`src/rtl/sram_arb_pkg.sv`:
```
// Shared types and constants for the two-port SRAM scheduler.
package sram_arb_pkg;

  typedef enum logic {
    IDLE  = 1'b0,
    ISSUE = 1'b1
  } state_e;

  localparam int NUM_PORTS = 2;
  localparam int LOCK_CW   = 8;

endpackage

```
`src/rtl/sram_port_arbiter_rr_arb2.sv`:
```
// Combinational 2-way round-robin pick: prio wins a tie, a lone request always wins.
module rr_arb2
  import sram_arb_pkg::*;
(
  input  logic [NUM_PORTS-1:0] req_i,
  input  logic                 prio_i,
  output logic                 win_o,
  output logic                 vld_o
);

  always_comb begin
    vld_o = |req_i;
    win_o = req_i[1];
    if (&req_i) win_o = prio_i;
  end

endmodule

```
`src/rtl/sram_port_arbiter.sv`:
```
// Round-robin scheduler of two requesters onto one SRAM: gnt 1 cycle after req, read data 2 cycles after, one access per 2 cycles.
// Requesters hold req until gnt. Bounded grant locking is compiled in with SRAM_ARB_LOCK_EN.
module sram_port_arbiter
  import sram_arb_pkg::*;
#(
  parameter  int SIZE     = 256,
  parameter  int MAX_LOCK = 8,
  localparam int AW       = $clog2(SIZE)
) (
  input  logic          HCLK,
  input  logic          HRESETn,
  input  logic          m0_req,
  input  logic          m0_we,
  input  logic [AW-1:0] m0_addr,
  input  logic [31:0]   m0_wdata,
  input  logic          m0_lock,
  input  logic          m1_req,
  input  logic          m1_we,
  input  logic [AW-1:0] m1_addr,
  input  logic [31:0]   m1_wdata,
  input  logic          m1_lock,
  output logic          m0_gnt,
  output logic          m0_rvalid,
  output logic [31:0]   m0_rdata,
  output logic          m1_gnt,
  output logic          m1_rvalid,
  output logic [31:0]   m1_rdata,
  output logic          sram_we,
  output logic [AW-1:0] sram_addr,
  output logic [31:0]   sram_wdata,
  input  logic [31:0]   sram_rdata
);

  state_e                 state_q, state_d;
  logic                   prio_q, prio_d;
  logic [NUM_PORTS-1:0]   gnt_q, gnt_d;
  logic [NUM_PORTS-1:0]   rvalid_q, rvalid_d;
  logic                   sram_we_q, sram_we_d;
  logic [AW-1:0]          sram_addr_q, sram_addr_d;
  logic [31:0]            sram_wdata_q, sram_wdata_d;

  logic [NUM_PORTS-1:0]   req;
  logic                   arb_prio, arb_win, arb_vld;
  logic                   win_we;
  logic [AW-1:0]          win_addr;
  logic [31:0]            win_wdata;

  assign req       = {m1_req, m0_req};
  assign win_we    = arb_win ? m1_we    : m0_we;
  assign win_addr  = arb_win ? m1_addr  : m0_addr;
  assign win_wdata = arb_win ? m1_wdata : m0_wdata;

  rr_arb2 u_rr_arb2 (
    .req_i  (req),
    .prio_i (arb_prio),
    .win_o  (arb_win),
    .vld_o  (arb_vld)
  );

`ifdef SRAM_ARB_LOCK_EN
  logic               lock_vld_q, lock_vld_d;
  logic               lock_port_q, lock_port_d;
  logic [LOCK_CW-1:0] lock_cnt_q, lock_cnt_d, lock_cnt_inc;
  logic               lock_hold, win_lock;

  // A held lock steers the tie-break; a lone request from the other port releases it.
  assign lock_hold    = lock_vld_q && req[lock_port_q];
  assign arb_prio     = lock_hold ? lock_port_q : prio_q;
  assign win_lock     = arb_win ? m1_lock : m0_lock;
  assign lock_cnt_inc = lock_hold ? lock_cnt_q + LOCK_CW'(1) : LOCK_CW'(1);

  always_comb begin
    lock_vld_d  = lock_vld_q;
    lock_port_d = lock_port_q;
    lock_cnt_d  = lock_cnt_q;
    if (state_q == IDLE) begin
      lock_vld_d  = arb_vld && win_lock && (lock_cnt_inc < LOCK_CW'(MAX_LOCK));
      lock_port_d = arb_win;
      lock_cnt_d  = lock_vld_d ? lock_cnt_inc : '0;
    end
  end

  always_ff @(posedge HCLK or negedge HRESETn) begin
    if (!HRESETn) begin
      lock_vld_q  <= 1'b0;
      lock_port_q <= 1'b0;
      lock_cnt_q  <= '0;
    end else begin
      lock_vld_q  <= lock_vld_d;
      lock_port_q <= lock_port_d;
      lock_cnt_q  <= lock_cnt_d;
    end
  end
`else
  logic unused_lock;

  assign arb_prio    = prio_q;
  assign unused_lock = ^{m0_lock, m1_lock, MAX_LOCK[0]};
`endif

  always_comb begin
    state_d      = state_q;
    prio_d       = prio_q;
    gnt_d        = '0;
    rvalid_d     = '0;
    sram_we_d    = 1'b0;
    sram_addr_d  = sram_addr_q;
    sram_wdata_d = sram_wdata_q;
    case (state_q)
      IDLE: begin
        if (arb_vld) begin
          state_d      = ISSUE;
          gnt_d        = arb_win ? 2'b10 : 2'b01;
          prio_d       = ~arb_win;
          sram_we_d    = win_we;
          sram_addr_d  = win_addr;
          sram_wdata_d = win_wdata;
        end
      end
      ISSUE: begin
        // Requests are ignored here; the SRAM samples the command at this edge.
        state_d  = IDLE;
        rvalid_d = gnt_q & {NUM_PORTS{~sram_we_q}};
      end
      default: state_d = IDLE;
    endcase
  end

  always_ff @(posedge HCLK or negedge HRESETn) begin
    if (!HRESETn) begin
      state_q      <= IDLE;
      prio_q       <= 1'b0;
      gnt_q        <= '0;
      rvalid_q     <= '0;
      sram_we_q    <= 1'b0;
      sram_addr_q  <= '0;
      sram_wdata_q <= '0;
    end else begin
      state_q      <= state_d;
      prio_q       <= prio_d;
      gnt_q        <= gnt_d;
      rvalid_q     <= rvalid_d;
      sram_we_q    <= sram_we_d;
      sram_addr_q  <= sram_addr_d;
      sram_wdata_q <= sram_wdata_d;
    end
  end

  assign m0_gnt     = gnt_q[0];
  assign m1_gnt     = gnt_q[1];
  assign m0_rvalid  = rvalid_q[0];
  assign m1_rvalid  = rvalid_q[1];
  assign m0_rdata   = rvalid_q[0] ? sram_rdata : '0;
  assign m1_rdata   = rvalid_q[1] ? sram_rdata : '0;
  assign sram_we    = sram_we_q;
  assign sram_addr  = sram_addr_q;
  assign sram_wdata = sram_wdata_q;

endmodule

```
`config.mk`:
```
export PLATFORM = ihp-sg13g2
export DESIGN_NAME = sram_port_arbiter
export DESIGN_NICKNAME = d
export VERILOG_FILES = /design/src/rtl/sram_arb_pkg.sv /design/src/rtl/sram_port_arbiter_rr_arb2.sv /design/src/rtl/sram_port_arbiter.sv
export SDC_FILE = /design/constraint.sdc
export NUM_CORES = 1
export LEC_CHECK = 0
export ABC_AREA = 0
export BUFFER_PORTS_ARGS = -buffer_cell sg13g2_buf_2
export CORE_MARGIN = 24
export CORE_UTILIZATION = 40
export DETAILED_ROUTE_END_ITERATION = 16
export PLACE_DENSITY = 0.8
export SLEW_MARGIN = 20
export SYNTH_ARGS = -nofsm -noshare
export SYNTH_HDL_FRONTEND = slang
export SYNTH_SLANG_ARGS = --single-unit
```
`constraint.sdc`:
```
create_clock -name HCLK -period 0.8 [get_ports HCLK]
set_clock_uncertainty 0.1 [all_clocks]
set_input_delay 0.08 -clock HCLK [delete_from_list [all_inputs] [get_ports HCLK]]
set_output_delay 0.08 -clock HCLK [all_outputs]
set_load 0.01 [all_outputs]
```
==> summary.md, run 1 <==
The highest net fanout along the worst path came out at 8. After floorplanning, the core was divided into 30 placement rows. The checks that failed: negative setup slack. Slew at the pin closest to its max-slew limit: 0.184 ns. The logs give 0 for the number of well taps and 0 for the number of routed nets with antenna violations. Summed over all nets, the half-perimeter wirelength after detailed placement is 17300 um.

The slack of the worst reg-to-reg path was -0.22 ns; the final count of negative-setup-slack endpoints was 110. Global routing used 0.127% of the available Metal4 tracks. The height of the die was 166 um; the highest cell delay on the worst timing path was 0.20 ns. 229 I/O pins were placed. For this design the static power due to leakage is 0.336 uW. The tools report the Metal2 layer usage reported by global route as 24.4%. STA classifies the critical path endpoint as a register.

The commonest register cell after synthesis was dfrbpq_1. The tools report the total congestion overflow as 0. VDD sags by at most 0.0116 V. Once the floorplan was initialized, standard cells occupied 41.8% of the core. The tools report the CTS H-tree depth as 3. After detailed routing, the average wire length per cell comes to 30.2 um. Internal power comes to 5540 uW. The power per cell area is 748 nW/um2. Global routing used 10.1% of the available tracks across all layers.

The pin count of the biggest net entering global routing is 9. The first global-routing pass estimated 31000 um of wire. Number of instances in the synthesized netlist: 372. The root buffer cell chosen for the clock tree is buf_4. Most common cell type on the critical path: buf_4. The tools report the final worst-path setup slack as -0.221 ns. The detail-routed via count per cell works out to 5.71.

Grouping stages by cell kind, the critical path spends the most delay in compound AO/OA/AOI/OAI gates. Timing would allow up to 979 MHz. The run gives 52.9% as the share of total power in sequential cells. The number of max-cap violations was 0; the final RePlAce weighted congestion was 0.647. Summed over its instances, the top area cell type makes up 41.3% of the synthesized netlist area. The net switching fraction of the power works out to 24.3%. The routed layout has 4104 vias. The later pin in the worst-skew pair is clocked with a latency of 0.23 ns.

The most crowded layer after global routing was Metal2. The worst slew slack as a fraction of its limit was 92.7%; the final wirelength was 21700 um. The number of buffers and inverters on the critical path is 2. Among all stages on the critical path, the largest delay is contributed by dfrbpq_2. The clock passes through at most 2 buffers. The die covers 27600 um2.

For this run, design rule violations remaining after detail routing come to 0. In the finished design, the share of the clock period the worst path needs comes to 128%. TritonCTS built the clock tree.

The biggest area contributor in the post-synthesis netlist is dfrbpq_1. The logs give 1.02 ns for the critical path data arrival time and 0 for the max-fanout violation count. The total number of clock tree sinks was 47; the area after detailed placement was 8410 um2. The tools report the number of optimization iterations in the first detailed-route pass as 5. The number of buffers added on ports is 226.

Counting the fill cells in the layout gives 576. The path class of the tightest hold or removal check is input pin to register. 0 antenna diodes ended up in the layout. Summed over all failing endpoints, the final setup total negative slack is -15.41 ns. The logs give 1 for the count of yosys warnings during synthesis and 1780 uW for the total net switching power. The logs give 0 for the hold violation total from the final report and 840 for the final net count. The first routing iteration left 270 violations. In the final layout, flip-flops and latches occupy 2310 um2.

In this run, synthesis produced a sequential element count of 47. The mapped netlist covers 5570 um2. The number of global-route vias before repair is 4059. The multi-input combinational cell area came out at 2480 um2. The number of antenna violations at the first check in global routing was 0; the number of buffers inserted during clock tree synthesis was 9. The Metal3 routing resource usage after global routing came out at 16.6%.

Sorting the synthesized cells by area gives the leading types as dfrbpq_1 (41%), and2_1 (17%), a221oi_1 (10%). The flow ran to the end, but the final reports show violations. The combinational fraction of design power was 34.7%; the core box area was 13300 um2. Average cell area after synthesis: 15.0 um2. For the worst setup path, the data required time is 0.80 ns. Setup repair after global routing could not meet its margin everywhere.

Walking the worst path, the cells encountered are nand2b_2 -> buf_4 -> buf_4 -> a221oi_1 -> a22oi_1. The tools report the synthesized netlist net count as 492. The max-slew violation total from the final report came out at 0.

The critical path in this run is classified as register to register. The number of different library cells used by synthesis comes to 21. The synthesis-to-finish area growth is 75.4%. In the final layout, the share of cells above drive strength 1 is 44.4%. The clock slew at the register clock pins of the worst setup and hold paths is 0.04 ns, and the die width is 166 um. The smallest clock period supported by the final layout is computed as 1.02 ns.

The run gives 41.3% as the sequential-to-total area share from yosys stat. The clock power share is 12.4%. Post-route cell area: 9780 um2.

Startpoint class of the critical path: a register.
## cell type report
class	instances	share of cell area [%]
timing repair buffer	382	47.0
sequential	47	23.6
multi-input combinational	237	25.3
inverter	43	2.65
clock inverter	1	0.0557
clock buffer	9	1.34
## flip-flops by register name, summed over array words and instances, names as in the netlist
| name | flops |
|---|---|
| arb_prio | 1 |
| sram_wdata | 32 |
| rvalid_q | 2 |
| state_q | 1 |
| sram_addr | 8 |
| sram_we | 1 |
| gnt_q | 2 |
## worst paths after layout
| kind | start | to | cells past startpoint |
|---|---|---|---|
| max reg2reg | arb_prio | sram_wdata[8] | 5 |
| min reg2reg | gnt_q[1] | rvalid_q[1] | 1 |
| max | arb_prio | sram_wdata[8] | 5 |
| min in group asynchronous | HRESETn | sram_wdata[4] | 2 |
| max in group asynchronous | HRESETn | sram_wdata[0] | 4 |
| min | m1_wdata[27] | sram_wdata[27] | 4 |
## metal layers
metal   vias to the layer above  wire length [um]
Metal2                     1885             10300
Metal5                        -                 3
Metal3                      183             10300
Metal4                        2              1030
Metal1                     2034                 -
## cells in the mapped netlist, types with 2 or more instances
| library cell | n |
|---|---|
| and2_1 | 107 |
| dfrbpq_1 | 47 |
| inv_1 | 41 |
| o21ai_1 | 41 |
| a221oi_1 | 40 |
| a22oi_1 | 40 |
| buf_1 | 20 |
| buf_2 | 15 |
| buf_16 | 4 |
| buf_4 | 4 |
| buf_8 | 2 |
| nor2b_1 | 2 |
## cell families after synthesis
family / count (synthesis) / share of synthesized area [%]
AO/OA/AOI/OAI: 123 / 25.3
AND/OR/NAND/NOR: 113 / 18.3
buffers and inverters: 88 / 14.7
flip-flops: 47 / 41.3
multiplexers: 1 / 0.326
## layout by cell type, fill, tap and decap left out, drive strengths merged
master	instances
a21oi	1
inv	44
mux2	1
nor2	1
nor2b	2
nand2	1
dlygate4sd3	43
o21ai	41
and2	107
a221oi	40
nand3	1
dfrbpq	47
a21o	1
nand2b	1
a22oi	40
buf	348
## stage by stage
step                worst slack (ns)  std cells  utilization, %  total power (uW)  hold slack [ns]
finish                        -0.221        719            73.3              7320           0.0626
global route                  -0.255        719            73.3              7640           0.0437
CTS                           -0.178        713            71.6              7170           0.0499
detailed placement            -0.187        650            63.0              6010            0.159
global placement              -0.127        650            63.0              5940            0.158
floorplan                    -0.0612        372               -              4840           0.0770
## worst reg2reg max path: stages, from the launching register on
cell,delay [ns]
dfrbpq_2,0.20
nand2b_2,0.13
buf_4,0.11
buf_4,0.10
a221oi_1,0.16
a22oi_1,0.10
## power groups by stage
stage                     registers, uW  clock network [uW]  logic (uW)
after floorplan                    3950                   0         896
after global placement             3880                   0        2060
after detailed placement           3890                   0        2120
after CTS                          3860                 928        2380
after global routing               3910                1010        2730
final                              3870                 906        2540
## what timing repair did
item,in CTS,in global routing
gates cloned,0,0
resized for setup,26,19
pin swaps,28,34
hold endpoints to repair,44,0
setup buffers,10,6
hold buffers,43,0
endpoints found under the setup margin,110,114
Power figures use the tool's default switching activity.
==> run 2: changes to the inputs <==
--- a/config.mk
+++ b/config.mk
@@ -7,11 +7,13 @@
 export LEC_CHECK = 0
 export ABC_AREA = 0
 export BUFFER_PORTS_ARGS = -buffer_cell sg13g2_buf_2
+export CORE_ASPECT_RATIO = 0.75
 export CORE_MARGIN = 24
-export CORE_UTILIZATION = 40
+export CORE_UTILIZATION = 39
 export DETAILED_ROUTE_END_ITERATION = 16
-export PLACE_DENSITY = 0.8
+export PLACE_DENSITY = 0.81
 export SLEW_MARGIN = 20
 export SYNTH_ARGS = -nofsm -noshare
 export SYNTH_HDL_FRONTEND = slang
+export SYNTH_HIERARCHICAL = 1
 export SYNTH_SLANG_ARGS = --single-unit
==> constraint.sdc (replaced) <==
create_clock -name HCLK -period 0.9 [get_ports HCLK]
set_clock_uncertainty 0.1 [all_clocks]
set_input_delay 0.09 -clock HCLK [delete_from_list [all_inputs] [get_ports HCLK]]
set_output_delay 0.09 -clock HCLK [all_outputs]
set_load 0.01 [all_outputs]
==> summary.md, run 2 <==
The worst hold path stage count is 3. The core region is 12300 um2. CTS H-tree depth: 3. In the layout the commonest cells are buf_2 (227), mux2_1 (79), and2_1 (68). The final RePlAce weighted congestion was 0.639. The final period utilization is 119%, and the number of routed nets with antenna violations is 0. The slew at the pin closest to its max-slew limit came out at 0.141 ns. The startpoint identified for the worst register-to-register timing path is arb_prio. The power per cell area was 787 nW/um2; the average wire length per cell after detail routing was 32.9 um. The run gives 0 as the max-slew violation total from the final report. Prior to clock tree synthesis, the placed netlist has a worst setup slack of -0.184 ns. Worst min-delay path class: input pin to register. The run gives 13800 um as the detailed placer's ending HPWL. The largest individual stage delay along the critical path comes from the cell dfrbpq_1. In the synthesized netlist, the cells that appear most often are mux2_1 (79), and2_1 (70), dfrbpq_1 (47), buf_16 (9), buf_1 (5). The multi-input combinational cells in the finished layout cover a total of 2170 um2. Endpoint of the worst register-to-register path: sram_wdata[22].

The clock latency on the worst-skew pair is 0.22 ns. The most used standard cell by instance count after synthesis is mux2_1. Counting cells, the worst reg-to-reg path comes to 6. The tools report the wire length of the first global-routing pass as 21700 um.

The die is 178 um wide. For the slack of the worst reg-to-reg path, the log shows -0.17 ns. The longest clock path from root to sink contains 2 buffers. The final count of negative-setup-slack endpoints came out at 105.

In the post-synthesis netlist, the biggest area contributors are dfrbpq_1 (46%), mux2_1 (29%), and2_1 (13%). At the end of the flow, the number of nets in the layout was 606. For the number of remaining DRC errors, the log shows 0.

Dividing the detail-routed via count by the number of cells gives 5.06. The flip-flop count of the largest register, all copies and words added came out at 32. The number of instances in the synthesized netlist was 222; the number of well taps was 0. The total overflow left after global routing is 0. The logs give 2454 for the count of vias placed by the detailed router and 606 for the fill cell total of the finished layout. The run gives 94.4% as the worst slew slack as a fraction of its limit. The overall power is 6070 uW. Data on the critical path is required at its endpoint by 0.91 ns. The final reports fail on negative setup slack. Entering global routing, the biggest net connects 9 pins. Across the VDD grid, the largest voltage drop is 0.00734 V. The final critical path time including I/O delays and setup was 1.07 ns. The number of buffers added on ports came out at 226. The library cell used most frequently in the layout, excluding fill and tap cells, is buf_2.

Static timing analysis puts the maximum clock frequency at 935 MHz. Buffers inserted during clock tree synthesis total 9. For the worst slack on hold paths, the log shows 0.0381 ns. The total number of clock tree sinks was 47.

The synthesis-to-finish area growth was 55.1%. The number of distinct library cells after synthesis is 13. The worst setup path is of the register to register kind.

Startpoint class of the critical path: a register. Setup repair after global routing could not meet its margin everywhere. Setup total negative slack on the finished layout was measured at -10.46 ns. The tools report the launch point of the worst hold path as m1_we. Number of optimization iterations in the first detailed-route pass: 4.

In this run, the number of DRC markers left after iteration 0 of detailed routing was 137. The run finished, with violations left. Among all flip-flop cells after synthesis, the most frequent one is dfrbpq_1. In this run the biggest area consumer among cell types represents 46.3% of the synthesized area. TritonCTS built the clock tree.

The highest cell delay on the worst timing path was 0.19 ns. The tools report the clock tree root buffer cell as buf_4. The number of global-route vias before repair is 2718, and the floorplan row count is 25. For this block, the routed nets add up to 16000 um of wire. Height of the die: 146 um. The combined global-route utilization of all metal layers was 7.76%. The dominant cell type by area after synthesis was dfrbpq_1. The clock slew at the register clock pins of the worst setup and hold paths is 0.04 ns, and the highest net fanout along the worst path is 8. The area occupied by registers is 2310 um2, and the number of max-cap violations is 0. 0 antenna diodes ended up in the layout. The run gives 26000 um2 as the full die area. Capture endpoint of the worst hold path: sram_we. The top-level port count was 229. The worst setup path is captured at a register. At the worst endpoint, the arrival time is 1.08 ns. During synthesis, Yosys emitted a total of 4 warnings.

The tools report the max-fanout violation count as 0. Traced cell by cell, the critical path runs through nand2b_1 -> and2_2 -> buf_8 -> buf_8 -> mux2_1 -> mux2_1. The final worst-path setup slack came out at -0.170 ns. The tools report the number of antenna violations at the first check in global routing as 0. The synthesized netlist net count is 342, and the cell area after synthesis is 4970 um2. The hold violation total from the final report was 0; the fraction of layout cells with a size suffix above 1 was 58.1%. The starting density of the core is 40.4%, and the average cell area after synthesis is 22.4 um2. The synthesized design contains 47 register bits.

In this run the static leakage power is 0.369 uW. At the end of the flow the core is filled with cells to 62.7%. Sequential elements use 46.3% of the synthesized area.

After clock tree synthesis, the flow added hold-fix buffers numbering 0.
## run 2: cell count changes in the layout (fill, tap and decap cells not counted), sizes merged, moves of 37 or more
cell,before,now
dlygate4sd3,43,0
and2,107,70
a22oi,40,0
mux2,1,82
o21ai,41,0
a221oi,40,0
inv,44,2
buf,348,280
## run 2: final cells by class
type	count	share of cell area, %
Sequential cell	47	29.9
Multi-Input combinational cell	156	28.2
Timing Repair Buffer	271	40.1
Clock buffer	9	1.69
Clock inverter	1	0.0706
Inverter	1	0.0706
## run 2: worst max-delay path by stage
stage                   from        endpoint  slack [ns]  cells past startpoint
global route        arb_prio  sram_wdata[22]       -0.23                      6
CTS                 arb_prio  sram_wdata[11]       -0.18                      6
finish              arb_prio  sram_wdata[22]       -0.17                      6
floorplan           arb_prio    sram_addr[0]       -0.07                      6
detailed placement  arb_prio  sram_wdata[11]       -0.18                      6
global placement    arb_prio  sram_wdata[11]       -0.14                      6
## run 2: worst max-delay path: cells and delay by family, from the launching register on
kind          cells  cell delay, ns
buf+inv           2            0.19
flops             1            0.19
mux               2            0.28
simple gates      2            0.20
## run 2: cells by family (layout without fill, tap and decap cells)
kind of cell	Yosys count	count (layout)	synth area share [%]
DFF	47	47	46.3
and+or+nand+nor	74	74	13.6
muxes	82	82	30.0
buffers and inverters	19	282	10.1
## run 2: repair_timing
item,in CTS,in global routing
pin swaps,28,1
setup buffers,5,8
resized for setup,30,14
endpoints found under the setup margin,104,109
## run 2: metrics by stage
step	cells	instance area, um2
after detailed placement	464	7130
after global routing	485	7710
after CTS	479	7560
after global placement	464	7130
after floorplan	222	4970
final	485	7710
## run 2: routing by layer
metal,routed length (um),global-route usage [%]
Metal5,0,0
Metal4,174,0.257
Metal3,8520,14.6
Metal2,7280,16.3
## run 2: power by group
group | switching (uW) | total [uW] | internal [uW]
Clock | 426 | 797 | 371
Sequential | 153 | 3500 | 3350
Combinational | 650 | 1770 | 1120
